[src/rtl/mips_core.svh]
// Core-wide bus widths shared by the cache refill paths and the memory port.
`ifndef MIPS_CORE_SVH
`define MIPS_CORE_SVH
`define ADDR_WIDTH 32
`define DATA_WIDTH 32
`endif

[src/rtl/mem_arb_pkg.sv]
// Shared definitions for the memory-port arbiters (read now, write later).
package mem_arb_pkg;

    typedef enum logic [1:0] {
        ARB_IDLE = 2'd0,
        ARB_ADDR = 2'd1,
        ARB_DATA = 2'd2
    } arb_state_e;

    localparam logic PORT_I = 1'b0;
    localparam logic PORT_D = 1'b1;

endpackage

[src/rtl/axi_read_if.sv]
// AXI read address and read data channel bundles used between caches and memory.
`include "mips_core.svh"

interface axi_read_address;
    logic                   arvalid;
    logic                   arready;
    logic [`ADDR_WIDTH-1:0] araddr;
    logic [7:0]             arlen;
    logic [3:0]             arid;

    modport master (output arvalid, output araddr, output arlen, output arid, input arready);
    modport slave  (input arvalid, input araddr, input arlen, output arready);
endinterface

interface axi_read_data;
    logic                   rvalid;
    logic                   rready;
    logic [`DATA_WIDTH-1:0] rdata;

    modport master (input rvalid, input rdata, output rready);
    modport slave  (output rvalid, output rdata, input rready);
endinterface

[src/rtl/mem_rr_grant.sv]
// Two-input round-robin picker: one-hot grant, favouring the port not granted last.
module mem_rr_grant
    import mem_arb_pkg::*;
(
    input  logic [1:0] req,
    input  logic       last_grant,
    output logic [1:0] grant
);

    // Pick the sole requester, or on a tie the port that did not win last time.
    always_comb begin
        grant = 2'b00;
        case (req)
            2'b01:   grant = 2'b01;
            2'b10:   grant = 2'b10;
            2'b11: begin
                if (last_grant == PORT_I) begin
                    grant = 2'b10;
                end else begin
                    grant = 2'b01;
                end
            end
            default: grant = 2'b00;
        endcase
    end

endmodule

[src/rtl/mem_read_arbiter.sv]
// Round-robin arbiter sharing one AXI memory read port between the I- and D-cache
// refill masters; one burst outstanding, data beats routed back combinationally.
`include "mips_core.svh"

module mem_read_arbiter
    import mem_arb_pkg::*;
#(
    parameter int         MAX_BEATS = 16,
    parameter logic [3:0] I_ARID    = 4'd0,
    parameter logic [3:0] D_ARID    = 4'd1
) (
    input  logic            clk,
    input  logic            rst_n,
    axi_read_address.slave  i_addr,
    axi_read_data.slave     i_data,
    axi_read_address.slave  d_addr,
    axi_read_data.slave     d_data,
    axi_read_address.master mem_addr,
    axi_read_data.master    mem_data
);

    localparam int             BW        = $clog2(MAX_BEATS) + 1;
    localparam logic [7:0]     MAX_LEN   = 8'(MAX_BEATS);
    localparam logic [BW-1:0]  ONE_BEAT  = BW'(1'b1);
    localparam logic [BW-1:0]  FULL_BEAT = BW'(MAX_BEATS);

    arb_state_e      state_r, state_nxt_s;
    logic            owner_r, owner_nxt_s;
    logic            last_grant_r, last_grant_nxt_s;
    logic [7:0]      len_r, len_nxt_s;
    logic [BW-1:0]   beats_left_r, beats_left_nxt_s;
    logic [BW-1:0]   load_beats_s;
    logic [1:0]      req_s, grant_s;
    logic            beat_s;

    logic                   mem_arvalid_s;
    logic [`ADDR_WIDTH-1:0] mem_araddr_s;
    logic [7:0]             mem_arlen_s;
    logic [3:0]             mem_arid_s;
    logic                   mem_rready_s;
    logic                   i_arready_s, d_arready_s;
    logic                   i_rvalid_s, d_rvalid_s;
    logic [`DATA_WIDTH-1:0] i_rdata_s, d_rdata_s;

    assign req_s = {d_addr.arvalid, i_addr.arvalid};

    mem_rr_grant u_rr_grant (
        .req        (req_s),
        .last_grant (last_grant_r),
        .grant      (grant_s)
    );

    // Burst length to count: zero means one beat, oversize clamps to the largest legal burst.
    always_comb begin
        load_beats_s = ONE_BEAT;
        if (len_r == 8'd0) begin
            load_beats_s = ONE_BEAT;
        end else if (len_r > MAX_LEN) begin
            load_beats_s = FULL_BEAT;
        end else begin
            load_beats_s = len_r[BW-1:0];
        end
    end

    assign beat_s = (state_r == ARB_DATA) & mem_data.rvalid & mem_rready_s;

    // Next-state logic for the grant FSM, owner/length latches and beat counter.
    always_comb begin
        state_nxt_s      = state_r;
        owner_nxt_s      = owner_r;
        last_grant_nxt_s = last_grant_r;
        len_nxt_s        = len_r;
        beats_left_nxt_s = beats_left_r;
        case (state_r)
            ARB_IDLE: begin
                if (grant_s != 2'b00) begin
                    owner_nxt_s = grant_s[1] ? PORT_D : PORT_I;
                    len_nxt_s   = grant_s[1] ? d_addr.arlen : i_addr.arlen;
                    state_nxt_s = ARB_ADDR;
                end else begin
                    state_nxt_s = ARB_IDLE;
                end
            end
            ARB_ADDR: begin
                if (mem_addr.arready) begin
                    state_nxt_s      = ARB_DATA;
                    beats_left_nxt_s = load_beats_s;
                    last_grant_nxt_s = owner_r;
                end else begin
                    state_nxt_s = ARB_ADDR;
                end
            end
            ARB_DATA: begin
                if (beat_s) begin
                    beats_left_nxt_s = beats_left_r - ONE_BEAT;
                    // A counter that somehow reached zero also ends the burst rather than wrapping.
                    if (beats_left_r <= ONE_BEAT) begin
                        state_nxt_s = ARB_IDLE;
                    end else begin
                        state_nxt_s = ARB_DATA;
                    end
                end else begin
                    state_nxt_s = ARB_DATA;
                end
            end
            default: begin
                state_nxt_s = ARB_IDLE;
            end
        endcase
    end

    // Channel steering: address phase forwards the owner's request, data phase routes beats to the owner.
    always_comb begin
        mem_arvalid_s = 1'b0;
        mem_araddr_s  = '0;
        mem_arlen_s   = 8'd0;
        mem_arid_s    = 4'd0;
        mem_rready_s  = 1'b0;
        i_arready_s   = 1'b0;
        d_arready_s   = 1'b0;
        i_rvalid_s    = 1'b0;
        d_rvalid_s    = 1'b0;
        i_rdata_s     = '0;
        d_rdata_s     = '0;
        case (state_r)
            ARB_ADDR: begin
                mem_arvalid_s = 1'b1;
                if (owner_r == PORT_D) begin
                    mem_araddr_s = d_addr.araddr;
                    mem_arlen_s  = d_addr.arlen;
                    mem_arid_s   = D_ARID;
                    d_arready_s  = mem_addr.arready;
                end else begin
                    mem_araddr_s = i_addr.araddr;
                    mem_arlen_s  = i_addr.arlen;
                    mem_arid_s   = I_ARID;
                    i_arready_s  = mem_addr.arready;
                end
            end
            ARB_DATA: begin
                if (owner_r == PORT_D) begin
                    d_rvalid_s   = mem_data.rvalid;
                    d_rdata_s    = mem_data.rdata;
                    mem_rready_s = d_data.rready;
                end else begin
                    i_rvalid_s   = mem_data.rvalid;
                    i_rdata_s    = mem_data.rdata;
                    mem_rready_s = i_data.rready;
                end
            end
            default: begin
                mem_arvalid_s = 1'b0;
            end
        endcase
    end

    // State, latches and counter; synchronous reset drops any burst in flight.
    always_ff @(posedge clk) begin
        if (!rst_n) begin
            state_r      <= ARB_IDLE;
            owner_r      <= PORT_I;
            last_grant_r <= PORT_D;
            len_r        <= 8'd0;
            beats_left_r <= '0;
        end else begin
            state_r      <= state_nxt_s;
            owner_r      <= owner_nxt_s;
            last_grant_r <= last_grant_nxt_s;
            len_r        <= len_nxt_s;
            beats_left_r <= beats_left_nxt_s;
        end
    end

    assign mem_addr.arvalid = mem_arvalid_s;
    assign mem_addr.araddr  = mem_araddr_s;
    assign mem_addr.arlen   = mem_arlen_s;
    assign mem_addr.arid    = mem_arid_s;
    assign mem_data.rready  = mem_rready_s;
    assign i_addr.arready   = i_arready_s;
    assign d_addr.arready   = d_arready_s;
    assign i_data.rvalid    = i_rvalid_s;
    assign i_data.rdata     = i_rdata_s;
    assign d_data.rvalid    = d_rvalid_s;
    assign d_data.rdata     = d_rdata_s;

endmodule
[src/flat_wrapper.sv]
// flat-port wrapper written by rule: the top's interface ports become plain ports
module mem_read_arbiter_flat import mem_arb_pkg::*;
#(
    parameter int         MAX_BEATS = 16,
    parameter logic [3:0] I_ARID    = 4'd0,
    parameter logic [3:0] D_ARID    = 4'd1
)
  (clk, rst_n, i_addr_arvalid, i_addr_araddr, i_addr_arlen, i_addr_arready, i_data_rvalid, i_data_rdata, i_data_rready, d_addr_arvalid, d_addr_araddr, d_addr_arlen, d_addr_arready, d_data_rvalid, d_data_rdata, d_data_rready, mem_addr_arvalid, mem_addr_araddr, mem_addr_arlen, mem_addr_arid, mem_addr_arready, mem_data_rvalid, mem_data_rdata, mem_data_rready);
  axi_read_address i_addr_i ();
  axi_read_data i_data_i ();
  axi_read_address d_addr_i ();
  axi_read_data d_data_i ();
  axi_read_address mem_addr_i ();
  axi_read_data mem_data_i ();
  input  logic clk;
  input  logic rst_n;
  input wire logic [$bits(i_addr_i.arvalid)-1:0] i_addr_arvalid;
  input wire logic [$bits(i_addr_i.araddr)-1:0] i_addr_araddr;
  input wire logic [$bits(i_addr_i.arlen)-1:0] i_addr_arlen;
  output wire logic [$bits(i_addr_i.arready)-1:0] i_addr_arready;
  output wire logic [$bits(i_data_i.rvalid)-1:0] i_data_rvalid;
  output wire logic [$bits(i_data_i.rdata)-1:0] i_data_rdata;
  input wire logic [$bits(i_data_i.rready)-1:0] i_data_rready;
  input wire logic [$bits(d_addr_i.arvalid)-1:0] d_addr_arvalid;
  input wire logic [$bits(d_addr_i.araddr)-1:0] d_addr_araddr;
  input wire logic [$bits(d_addr_i.arlen)-1:0] d_addr_arlen;
  output wire logic [$bits(d_addr_i.arready)-1:0] d_addr_arready;
  output wire logic [$bits(d_data_i.rvalid)-1:0] d_data_rvalid;
  output wire logic [$bits(d_data_i.rdata)-1:0] d_data_rdata;
  input wire logic [$bits(d_data_i.rready)-1:0] d_data_rready;
  output wire logic [$bits(mem_addr_i.arvalid)-1:0] mem_addr_arvalid;
  output wire logic [$bits(mem_addr_i.araddr)-1:0] mem_addr_araddr;
  output wire logic [$bits(mem_addr_i.arlen)-1:0] mem_addr_arlen;
  output wire logic [$bits(mem_addr_i.arid)-1:0] mem_addr_arid;
  input wire logic [$bits(mem_addr_i.arready)-1:0] mem_addr_arready;
  input wire logic [$bits(mem_data_i.rvalid)-1:0] mem_data_rvalid;
  input wire logic [$bits(mem_data_i.rdata)-1:0] mem_data_rdata;
  output wire logic [$bits(mem_data_i.rready)-1:0] mem_data_rready;
  assign i_addr_i.arvalid = i_addr_arvalid;
  assign i_addr_i.araddr = i_addr_araddr;
  assign i_addr_i.arlen = i_addr_arlen;
  assign i_addr_arready = i_addr_i.arready;
  assign i_data_rvalid = i_data_i.rvalid;
  assign i_data_rdata = i_data_i.rdata;
  assign i_data_i.rready = i_data_rready;
  assign d_addr_i.arvalid = d_addr_arvalid;
  assign d_addr_i.araddr = d_addr_araddr;
  assign d_addr_i.arlen = d_addr_arlen;
  assign d_addr_arready = d_addr_i.arready;
  assign d_data_rvalid = d_data_i.rvalid;
  assign d_data_rdata = d_data_i.rdata;
  assign d_data_i.rready = d_data_rready;
  assign mem_addr_arvalid = mem_addr_i.arvalid;
  assign mem_addr_araddr = mem_addr_i.araddr;
  assign mem_addr_arlen = mem_addr_i.arlen;
  assign mem_addr_arid = mem_addr_i.arid;
  assign mem_addr_i.arready = mem_addr_arready;
  assign mem_data_i.rvalid = mem_data_rvalid;
  assign mem_data_i.rdata = mem_data_rdata;
  assign mem_data_rready = mem_data_i.rready;
  mem_read_arbiter #(.MAX_BEATS(MAX_BEATS), .I_ARID(I_ARID), .D_ARID(D_ARID)) u_core (.clk(clk), .rst_n(rst_n), .i_addr(i_addr_i), .i_data(i_data_i), .d_addr(d_addr_i), .d_data(d_data_i), .mem_addr(mem_addr_i), .mem_data(mem_data_i));
endmodule
[config.mk]
export PLATFORM = ihp-sg13g2
export DESIGN_NAME = mem_read_arbiter_flat
export DESIGN_NICKNAME = d
export VERILOG_FILES = /design/src/rtl/mem_arb_pkg.sv /design/src/rtl/axi_read_if.sv /design/src/rtl/mem_rr_grant.sv /design/src/rtl/mem_read_arbiter.sv /design/src/flat_wrapper.sv
export VERILOG_INCLUDE_DIRS = /design/src /design/src/rtl
export SDC_FILE = /design/constraint.sdc
export NUM_CORES = 1
export LEC_CHECK = 0
export ABC_AREA = 1
export ABC_CLOCK_PERIOD_IN_PS = 3190
export BUFFER_PORTS_ARGS = -buffer_cell sg13g2_buf_2
export CAP_MARGIN = 0
export CORE_ASPECT_RATIO = 0.6
export CORE_MARGIN = 24
export CORE_UTILIZATION = 42
export CTS_CLUSTER_SIZE = 4
export DETAILED_ROUTE_END_ITERATION = 16
export PLACE_DENSITY = 0.89
export REMOVE_ABC_BUFFERS = 1
export SETUP_SLACK_MARGIN = 0.3
export SLEW_MARGIN = 20
export SYNTH_ARGS = -nofsm -noshare
export SYNTH_HDL_FRONTEND = slang
export SYNTH_SLANG_ARGS = --single-unit
[constraint.sdc]
create_clock -name clk -period 3.19 [get_ports clk]
set_clock_uncertainty 0.1 [all_clocks]
set_input_delay 0 -clock clk [delete_from_list [all_inputs] [get_ports clk]]
set_output_delay 0 -clock clk [all_outputs]
set_load 0.03 [all_outputs]
### Word level (Yosys, flattened, before mapping)

Cells that the tools add are included.

| word-level totals | value |
|---|---|
| bits in writable memories | 0 |
| output and inout port bits | 114 |
| register bits after elaboration | 17 |
| latch bits | 0 |
| memories | 0 |
| word-level logic and storage cells | 59 |
| bits of input ports | 120 |
| bits in read-only memories | 0 |

| operators by class | value |
|---|---|
| add/subtract/negate cells | 1 |
| equality and inequality tests | 7 |
| muxes and demuxes | 35 |
| div/mod/pow operators | 0 |
| order comparisons | 2 |
| reductions and logical operators | 7 |
| $mul | 0 |
| bitwise logic cells | 2 |
| shift-type cells | 0 |

Operators with widths:

| cell | count |
|---|---|
| two-way mux 32 bit | 6 |
| two-way mux 8 bit | 3 |
| two-way mux 5 bit | 4 |
| two-way mux 1 bit | 14 |
| one-hot mux 2 bit (3 select lines) | 2 |
| one-hot mux 5 bit (2 select lines) | 1 |
| > comparator 8 x 5 -> 1 bit, second input constant | 1 |
| zero test 8 bit | 1 |
| two-way mux 2 bit | 4 |
| == test 2 bit, second input constant | 3 |
| less-or-equal comparator 5 x 1 -> 1 bit, second input constant | 1 |
| subtractor 5 x 1 -> 5 bit, second input constant | 1 |
| == test 2 x 1 -> 1 bit, second input constant | 2 |
| two-way mux 4 bit | 1 |
| AND reduction 2 bit | 2 |
| nonzero test 2 bit | 2 |
| AND reduction 3 bit | 1 |
| AND 1 bit | 2 |
| zero test 2 bit | 1 |
| inequality test 2 x 1 -> 1 bit, second input constant | 1 |
| inequality test 2 bit, second input constant | 1 |

### Depth between registers and ports, before layout

Gate-level depths: netlist (run 1).

| logic depth | value |
|---|---|
| depth after elaboration | 5 |
| gate-level depth with buffers | 8 |
| mapped depth without buffers | 8 |

### By module

From an unflattened synthesis (run 1), not the netlist that was laid out.

| second synthesis, totals | value |
|---|---|
| cells, all modules | 386 |
| area total of the unflattened synthesis | 3675.9 um^2 |

By module, submodules not included:

| module | instances | cells each | sequential area each (um^2) | area each (um^2) |
|---|---|---|---|---|
| mem_read_arbiter | 1 | 381 | 832.8 | 3617.9 |
| mem_rr_grant | 1 | 5 | 0.0 | 58.1 |

### Least setup slack after synthesis (run 1)

Ideal clock, no wire load.

| timing | value |
|---|---|
| path type | reg2reg |
| start | register u_core.state_r[0] |
| end | register u_core.last_grant_r |
| data arrival time | 0.878 ns |
| path slack | 2.093 ns |
| library setup time | 0.118 ns |
| data required time | 2.972 ns |
| buffers on the path | 1 |
| clock period less this slack | 1.097 ns |
| cell stages (with the launch flop) | 8 |
| cell sequence | dfrbpq_1 inv_1 nor2_1 buf_1 nand2_2 nor2_1 a21oi_1 nand2_1 |

| on the way | value |
|---|---|
| cells in the longest elaborated chain, start to end | 2 |

RTL lines:

| element | RTL line | RTL |
|---|---|---|
| start: declaration | mem_read_arbiter.sv:27 | `arb_state_e state_r, state_nxt_s;` |
| start signal: assignment | mem_read_arbiter.sv:166 | `state_r <= state_nxt_s;` |
| == test 2 x 1 -> 1 bit | mem_read_arbiter.sv:74 | `case (state_r)` |
| AND reduction 2 bit (no line) | - |  |
| end signal: assignment | mem_read_arbiter.sv:168 | `last_grant_r <= last_grant_nxt_s;` |
| end: declaration | mem_read_arbiter.sv:29 | `logic last_grant_r, last_grant_nxt_s;` |

No other way between the ends.
A chain may end at the register's enable or synchronous reset.

### Final worst setup path (run 1)

| timing | value |
|---|---|
| start | register u_core.owner_r |
| end | output port mem_addr_araddr[23] |

| on the way | value |
|---|---|
| cells in the longest elaborated chain, start to end | 2 |

RTL lines:

| element | RTL line | RTL |
|---|---|---|
| start: declaration | mem_read_arbiter.sv:28 | `logic owner_r, owner_nxt_s;` |
| start signal: assignment | mem_read_arbiter.sv:167 | `owner_r <= owner_nxt_s;` |
| two-way mux 32 bit | mem_read_arbiter.sv:128 | `if (owner_r == PORT_D) begin` |
| two-way mux 32 bit | mem_read_arbiter.sv:125 | `case (state_r)` |
| end: declaration | flat_wrapper.sv:32 | `output wire logic [$bits(mem_addr_i.araddr)-1:0] mem_addr_araddr;` |

No other way between the ends.

==> summary.txt, run 1 <==
Sw Ratio: 0.370
Power Dens Cells: 131 nW/um2
WL final: 16800 um
total die area: 20200 um2
Flop pwr share: 0.397
Initial DRC Count: 143
Cell Rows: 18
clock sink count: 17
cells after synthesis: 384
Yosys top cell by area: dfrbpq_1
RSZ-0062 raised after global routing: false
Clock power frac: 0.144
WL/cell: 25.4 um
maxcap violations: 0
CP max FO: 8
fin crit share: 0.518
synth warn: 1
hold_ws: 8.58 ps
Starting Density: 0.447
min-delay src: i_addr_arlen[0]
Worst Max-Slew Pin Slew: 282 ps
fraction of layout cells with a size suffix above 1: 0.369
CP most frequent cell: buf_1
internal power: 514 uW
R2R depth: 7
# diodes: 0
sink of the worst hold path: u_core.len_r[0]
Worst setup EP type: output pin
max-fanout violation count: 0
CTS tree: built
I/O Buffers: 230
Hold Path Stages: 5
H-tree Lvls: 2
Filler cells: 392
total power: 817 uW
worst reg2reg path endpoint: u_core.len_r[5]
I/O pin count: 234
initial antenna violation count: 0
multi-input logic area: 2120 um2
GP Congestion: 0.643
CTS clock-pin slew for the worst setup and hold paths: 40 ps
Final Max Tran Viols: 0
Fmax: 606 MHz
post-CTS setup buffers: 0
worst endpoint required time: 3090 ps
DR vias/cell: 5.04
die height: 120 um
VDD IR max: 1.63 mV
combinational share of power: 0.459
Post-synth top flop: dfrbpq_1
CP max stage cell: dfrbpq_1
top cells by count, synth: inv_1 (84), nor2_1 (77), a21oi_1 (69)
Detailed Routing Iterations Pass 1: 4
Critical Path, Cell by Cell: inv_1, buf_1, buf_1, buf_1, buf_1, o21ai_1, a21oi_1, buf_2
GRT Total Usage: 0.108
R2R Setup Slk: 1690 ps
CTS root buf: buf_4
Remaining Overflow, GRT: 0
reg2reg start: u_core.state_r[1]
post-synthesis register bit count: 17
ANT nets after route: 0
Tmin final: 1650 ps
area delta synth->final: 70.4%
share of Yosys cell area claimed by the top area cell type: 0.228
count leader, synth: inv_1
vias in the first global route: 3270
Residual DRC: 0
critical path type: flip-flop to output pin
Cell variety after synth: 22
relative max-transition margin: 0.887
Leak Pwr: 172 nW
sequential fraction of the synthesis area: 0.228
cts bufs inserted: 5
CORE AREA: 8160 um2
detailed placement HPWL: 14900 um
clock latency on the worst-skew pair: 190 ps
synthesized area per cell: 9.50 um2
top cells by area, synth: dfrbpq_1 (23%), a21oi_1 (17%), nor2_1 (15%)
hold crit path type: input port to flip-flop
Post-Syn Area: 3650 um2
outcome: completed
clock buffer depth: 2
largest net degree at the start of global routing: 9
Hold Vio Cnt, Final: 0
die width: 168 um
crit-path max cell delay: 220 ps
WP data arrival: 1550 ps
post-route setup TNS: 0 ps
P_sw: 302 uW
Final nets: 780
Setup crit start kind: flip-flop
first-pass GRT wire length: 24300 um
routed via count: 3332
Final setup viols: 0
Reg area: 833 um2
Tap Cells: 0
==> power groups by stage <==
stage               Sequential [mW]  Combinational [mW]  Clock (mW)
floorplan                     0.324               0.208           0
global placement              0.326               0.346           0
detailed placement            0.327               0.357           0
CTS                           0.324               0.371       0.119
global route                  0.326               0.410       0.129
finish                        0.324               0.375       0.117
==> state kept, by name, indices dropped and copies added, names as in the netlist <==
signal               flops
u_core.len_r             8
u_core.beats_left_r      5
u_core.state_r           2
u_core.last_grant_r      1
u_core.owner_r           1
==> kinds of logic after synthesis <==
family,count (synthesis),share of synthesized area
xor gates and xnor gates,1,0.00398
and+or+nand+nor,126,0.266
AOI/OAI and AO/OA,125,0.311
buffers and inverters,113,0.187
other,2,0.00398
DFF,17,0.228
==> per-stage QoR <==
step,setup WS [ps],cells,instance area (um2),utilization
after floorplan,951,377,3590,-
after global placement,1840,640,5910,0.724
after detailed placement,1760,640,5910,0.724
after CTS,1540,661,6210,0.761
after global routing,1350,661,6210,0.761
final,1540,661,6210,0.761
==> per-layer routing <==
layer,up-vias,GRT usage,wire (um)
Metal5,-,0,6
Metal4,2,0.00137,457
Metal3,85,0.157,6580
Metal2,1511,0.292,9740
Metal1,1734,-,-
==> how the worst max path moves through the flow <==
stage / to / slack (ps) / from / cells after the start
floorplan: u_core.last_grant_r / 950 / u_core.state_r[0] / 6
global placement: mem_addr_araddr[23] / 1840 / u_core.owner_r / 8
detailed placement: mem_addr_araddr[23] / 1760 / u_core.owner_r / 8
CTS: mem_addr_araddr[23] / 1540 / u_core.owner_r / 8
global route: mem_addr_araddr[14] / 1350 / u_core.state_r[0] / 8
finish: mem_addr_araddr[23] / 1540 / u_core.owner_r / 8
==> layout make-up <==
cell class / instances / share of cell area
tie: 20 / 0.0234
inverter: 88 / 0.0788
sequential: 17 / 0.134
clock inverter: 3 / 0.00263
multi-input combinational: 252 / 0.341
timing repair buffer: 276 / 0.408
clock buffer: 5 / 0.0117
==> critical path: cells and delay by family (launching register included) <==
| family | cells | cell delay [ps] |
|---|---|---|
| DFF | 1 | 220 |
| buffers and inverters | 6 | 960 |
| AOI/OAI and AO/OA | 2 | 170 |
==> what timing repair did <==
action                    CTS  global route
hold endpoints to repair   15             0
resized for setup           0             0
hold buffers               13             0
==> cells in the final DEF (no fill, tap or decap) <==
| master | n |
|---|---|
| buf_2 | 230 |
| inv_1 | 87 |
| nor2_1 | 77 |
| a21oi_1 | 69 |
| o21ai_1 | 55 |
| buf_1 | 33 |
| nand2_1 | 27 |
| dfrbpq_1 | 17 |
| tiehi | 17 |
| dlygate4sd3_1 | 13 |
| nand3_1 | 6 |
| buf_4 | 5 |
| nand2_2 | 4 |
| inv_2 | 3 |
| nor3_1 | 3 |
| nand4_1 | 3 |
| nor2b_1 | 3 |
| tielo | 3 |
| nand2b_1 | 2 |
| inv_4 | 1 |
| nor2_2 | 1 |
| xnor2_1 | 1 |
| a22oi_1 | 1 |
Note: power is estimated with default switching activity, not from simulation.
==> run 2: changes to the inputs <==
- ABC_CLOCK_PERIOD_IN_PS: 3190 -> 1500
- CORE_UTILIZATION: 42 -> 35
- PLACE_DENSITY: 0.89 -> 0.79
- clock period: 3.19 -> 1.5 ns (I/O delays scaled with it)
==> run 2 against run 1 <==
Largest cell class unchanged. Hold slack worse by 1.8 ps. Register-to-register slack worse by 1400 ps. Non-clock buffer count is 26 higher.
==> summary.txt, run 2 (synthesis results as in run 1) <==
outcome: completed
GRT Total Usage: 0.0917 (-0.0163)
detailed placement HPWL: 14600 um (-2.1%)
most frequent cells in the layout: buf_2 (229), inv_1 (85), a21oi_1 (66)
Fmax: 812 MHz
cts bufs inserted: 5 (unchanged)
worst endpoint required time: 1460 ps (-1630 ps)
critical path type: flip-flop to flip-flop
first-pass GRT wire length: 23100 um (-5.2%)
initial antenna violation count: 0 (unchanged)
multi-input logic area: 2200 um2 (+4.0%)
WL/cell: 25.7 um (+1.3%)
fraction of layout cells with a size suffix above 1: 0.443 (+0.0734)
Remaining Overflow, GRT: 0 (unchanged)
ANT nets after route: 0 (unchanged)
RSZ-0062 raised after global routing: true
clock latency on the worst-skew pair: 190 ps (about the same)
total power: 1.88 mW (+130%)
Tap Cells: 0 (unchanged)
Power Dens Cells: 269 nW/um2 (+100%)
CTS root buf: buf_4
Starting Density: 0.367 (-0.0799)
commonest non-fill, non-tap cell in the layout: buf_2
Detailed Routing Iterations Pass 1: 5 (+1)
fin crit share: 0.821
Worst Max-Slew Pin Slew: 271 ps (-11.0 ps)
Final setup viols: 0 (unchanged)
CP max stage cell: dfrbpq_2
CORE AREA: 9940 um2 (+22%)
GP Congestion: 0.594 (-7.6%)
Leak Pwr: 250 nW (+46%)
Critical Path, Cell by Cell: buf_4, nor2_2, buf_2, nand2_2, buf_8, nand2_2, o21ai_1, a21oi_1
WP data arrival: 1190 ps (-360 ps)
maxcap violations: 0 (unchanged)
Hold Vio Cnt, Final: 0 (unchanged)
relative max-transition margin: 0.892 (+0.00439)
I/O Buffers: 230 (unchanged)
Tmin final: 1230 ps
H-tree Lvls: 2 (unchanged)
top flop regs: u_core.len_r (8), u_core.beats_left_r (5), u_core.state_r (2)
Filler cells: 505 (+29%)
area delta synth->final: 91.8%
Final Max Tran Viols: 0 (unchanged)
total die area: 22800 um2 (+13%)
Cell Rows: 20 (+2)
max-fanout violation count: 0 (unchanged)
VDD IR max: 7.12 mV (+340%)
CTS clock-pin slew for the worst setup and hold paths: 40 ps (about the same)
die height: 127 um (+5.7%)
clock buffer depth: 2 (unchanged)
CP max FO: 6 (-2)
Initial DRC Count: 206 (+44%)
largest net degree at the start of global routing: 9 (unchanged)
crit-path max cell delay: 210 ps (about the same)
routed via count: 3472 (+4.2%)
CP most frequent cell: nand2_2
clock sink count: 17 (unchanged)
R2R depth: 8 (+1)
Layout Utilization: 0.704 (-0.0575)
I/O pin count: 234 (unchanged)
Final nets: 806 (+3.3%)
CTS tree: built
vias in the first global route: 3140 (-4.0%)
Reg with most FFs: u_core.len_r
DR vias/cell: 5.05 (+0.26%)
number of flip-flops in the largest register: 8 (unchanged)
# diodes: 0 (unchanged)
die width: 180 um (+6.8%)
hold crit path type: input port to flip-flop
Reg area: 838 um2 (+0.65%)
Setup crit start kind: flip-flop
Worst setup EP type: flip-flop
Residual DRC: 0 (unchanged)
hold_ws: 6.75 ps (-1.83 ps)
Hold Path Stages: 5 (unchanged)
WL final: 17700 um (+5.2%)
## run 2: cell count changes in the layout (fill, tap and decap cells not counted), sizes merged
cell / previous run / this run
buf: 268 / 294
## run 2: layout make-up
| cell class | instances | area share |
|---|---|---|
| inverter | 88 | 0.0711 |
| multi-input combinational | 252 | 0.315 |
| tie | 20 | 0.0207 |
| sequential | 17 | 0.120 |
| timing repair buffer | 302 | 0.461 |
| clock buffer | 5 | 0.0104 |
| clock inverter | 3 | 0.00233 |
## run 2: critical path: cells and delay by family (launching register included)
kind | cells | cell delay [ps]
buffers and inverters | 3 | 330
and+or+nand+nor | 3 | 300
DFF | 1 | 210
AOI/OAI and AO/OA | 2 | 160
## run 2: layer usage
metal	global-route usage	wire, um
Metal2	0.258	10600
Metal3	0.125	6470
Metal4	0	566
Metal5	0	0
## run 2: what timing repair did
item,CTS,global route
endpoints found under the hold margin,15,0
setup buffers,10,13
pin swaps,5,7
hold buffers,13,0
resized for setup,26,76
endpoints found under the setup margin,77,88
## run 2: worst paths after layout
path / slack [ps] / start / to
max: 270 / u_core.state_r[1] / u_core.beats_left_r[2]
min: 7 / i_addr_arlen[3] / u_core.len_r[3]
min reg2reg: 230 / u_core.len_r[3] / u_core.len_r[3]
max reg2reg: 270 / u_core.state_r[1] / u_core.beats_left_r[2]
## run 2: power breakdown
group,switching [mW],internal (mW)
sequential,0.0230,0.668
combinational,0.538,0.405
clock,0.116,0.128
## run 2: through the flow
step / instances / setup slack, ps / area, um2 / TNS (ps)
global route: 687 / 215 / 7000 / 0
finish: 687 / 268 / 7000 / 0
floorplan: 377 / -739 / 3590 / -34680
CTS: 674 / 292 / 6420 / 0
global placement: 643 / 320 / 5950 / 0
detailed placement: 643 / 271 / 5950 / 0
==> run 3: changes to the inputs <==
- ABC_CLOCK_PERIOD_IN_PS: 1500 -> 1200
- CORE_UTILIZATION: 35 -> 39
- PLACE_DENSITY: 0.79 -> 0.84
- clock period: 1.5 -> 1.2 ns (I/O delays scaled with it)
==> run 3 against run 2 <==
The run now ends with negative setup slack unresolved. Wire length increased by 75%. Utilization up 28 points. Non-clock buffer count is 25 higher. Combinational power up 80%. Sequential power is 27% higher. Hold slack gained 72 ps. Critical endpoint is now u_core.state_r[1]. Largest cell class unchanged. Largest power group unchanged. Highest routed layer is now Metal5.
==> summary.txt, run 3 (synthesis results as in run 1) <==
Fmax: 737 MHz (-9.3%)
clock sink count: 17 (unchanged)
hold crit path type: input port to flip-flop
Power Dens Cells: 336 nW/um2 (+25%)
RSZ-0062 raised after global routing: true
WL final: 30900 um (+75%)
total power: 2.95 mW (+57%)
CTS tree: built
clock buffer depth: 2 (unchanged)
die width: 173 um (-3.9%)
vias in the first global route: 4025 (+28%)
Hold Vio Cnt, Final: 0 (unchanged)
initial antenna violation count: 0 (unchanged)
DR vias/cell: 7.00 (+38%)
violated checks: negative setup slack
# diodes: 0 (unchanged)
Worst setup EP type: flip-flop
CTS root buf: buf_4
worst endpoint required time: 1190 ps (-270 ps)
Residual DRC: 0 (unchanged)
Sw Ratio: 0.409 (+0.0488)
WP data arrival: 1350 ps (+160 ps)
Remaining Overflow, GRT: 0 (unchanged)
combinational share of power: 0.574 (+0.072)
CP max FO: 5 (-1)
Final setup viols: 80 (+80)
Clock power frac: 0.127 (-0.003)
first-pass GRT wire length: 35000 um (+52%)
CTS clock-pin slew for the worst setup and hold paths: 60 ps (+20 ps)
Starting Density: 0.407 (+0.0401)
Layout Utilization: 0.980 (+0.277)
I/O pin count: 234 (unchanged)
total die area: 21200 um2 (-7.0%)
commonest non-fill, non-tap cell in the layout: buf_2
H-tree Lvls: 2 (unchanged)
Critical Path, Cell by Cell: inv_4, nor2_2, buf_4, nand3_1, buf_1, o21ai_1, a21oi_2
I/O Buffers: 230 (unchanged)
detailed placement HPWL: 15000 um (+3.1%)
Leak Pwr: 179 nW (-29%)
most frequent cells in the layout: buf_2 (162), buf_8 (95), inv_1 (84)
Cell Rows: 19 (-5.0%)
P_sw: 1.21 mW (+78%)
Tmin final: 1360 ps (+126 ps)
setup ws final: -158 ps (-426 ps)
crit-path max cell delay: 250 ps (+40 ps)
Tap Cells: 0 (unchanged)
Final nets: 831 (+3.1%)
CORE AREA: 8960 um2 (-9.9%)
WL/cell: 43.4 um (+69%)
ANT nets after route: 0 (unchanged)
fin crit share: 1.13 (+0.310)
Final Max Tran Viols: 0 (unchanged)
critical path type: flip-flop to flip-flop
number of flip-flops in the largest register: 8 (unchanged)
GP Congestion: 0.604 (+1.7%)
largest net degree at the start of global routing: 9 (unchanged)
GRT Total Usage: 0.148 (+0.0563)
Detailed Routing Iterations Pass 1: 5 (unchanged)
Reg with most FFs: u_core.len_r
CP max stage cell: dfrbpq_2
Flop pwr share: 0.298 (-0.070)
cts bufs inserted: 5 (unchanged)
die height: 123 um (-3.3%)
outcome: complete, but fails checks
VDD IR max: 5.62 mV (-21%)
top flop regs: u_core.len_r (8), u_core.beats_left_r (5), u_core.state_r (2)
maxcap violations: 0 (unchanged)
fraction of layout cells with a size suffix above 1: 0.541 (+0.0982)
area delta synth->final: 141%
Setup crit start kind: flip-flop
Initial DRC Count: 702 (+240%)
relative max-transition margin: 0.857 (-0.0346)
internal power: 1.74 mW (+45%)
max-fanout violation count: 0 (unchanged)
Worst Max-Slew Pin Slew: 358 ps (+86.7 ps)
routed via count: 4982 (+43%)
clock latency on the worst-skew pair: 220 ps (+30 ps)
==> run 3: cell types whose count changed in the layout (fill, tap and decap cells not counted), moves of 4 or more <==
| cell | previous run | this run |
|---|---|---|
| buf_16 | 2 | 7 |
| buf_4 | 18 | 23 |
| buf_2 | 229 | 162 |
| buf_1 | 25 | 29 |
| a21oi_1 | 66 | 54 |
| nor2_1 | 60 | 10 |
| buf_8 | 20 | 95 |
| a21oi_2 | 3 | 15 |
| nor2_2 | 18 | 68 |
==> run 3: layer usage <==
metal,track usage,wire [um],vias up
Metal5,0.00162,498,-
Metal4,0.0275,6240,65
Metal3,0.172,9930,743
Metal2,0.424,14200,2338
Metal1,-,-,1836
==> run 3: final cells by class <==
cell class                      count  area (um2)
Sequential cell                    17         838
Tie cell                           20         145
Clock inverter                      3        16.3
Clock buffer                        5        72.6
Timing Repair Buffer              327        4760
Inverter                           88         503
Multi-Input combinational cell    252        2450
Fill cell                          71         176
==> run 3: final timing paths <==
| check | from | end | slack, ps | depth (start not counted) |
|---|---|---|---|---|
| worst max-delay path | u_core.state_r[1] | u_core.state_r[1] | -160 | 7 |
| worst min-delay path | i_addr_arvalid | u_core.owner_r | 80 | 4 |
| worst max register to register | u_core.state_r[1] | u_core.state_r[1] | -160 | 7 |
| worst min register to register | u_core.last_grant_r | u_core.last_grant_r | 280 | 2 |
==> run 3: power by group through the flow <==
stage	clock network [mW]	registers [mW]	logic [mW]
after floorplan	0	0.861	0.554
after global placement	0	0.867	0.947
after detailed placement	0	0.869	0.978
after CTS	0.318	0.864	1.31
after global routing	0.384	0.882	1.75
final	0.376	0.881	1.70
==> run 3: worst max-delay path, delay by kind of cell, from the launching register on <==
family | cells | cell delay (ps)
DFF | 1 | 250
and+or+nand+nor | 2 | 290
buffers and inverters | 3 | 330
AOI/OAI and AO/OA | 2 | 260
==> run 3: repair_timing <==
item,4_1_cts,5_1_grt
endpoints found under the hold margin,15,0
setup buffers,24,10
hold buffers,16,0
pin swaps,15,20
endpoints found under the setup margin,127,128
gates resized for setup,262,82
==> run 3: through the flow <==
step / std cells / worst slack (ps) / cell area (um2) / TNS [ps] / hold WS [ps]
global route: 712 / -170 / 8790 / -5700 / 79.6
floorplan: 377 / -1040 / 3590 / -60340 / -31.0
CTS: 702 / 71.0 / 8100 / 0 / 13.9
finish: 712 / -158 / 8790 / -2770 / 78.6
global placement: 654 / 94.5 / 6020 / 0 / 104
detailed placement: 654 / 52.6 / 6020 / 0 / 117
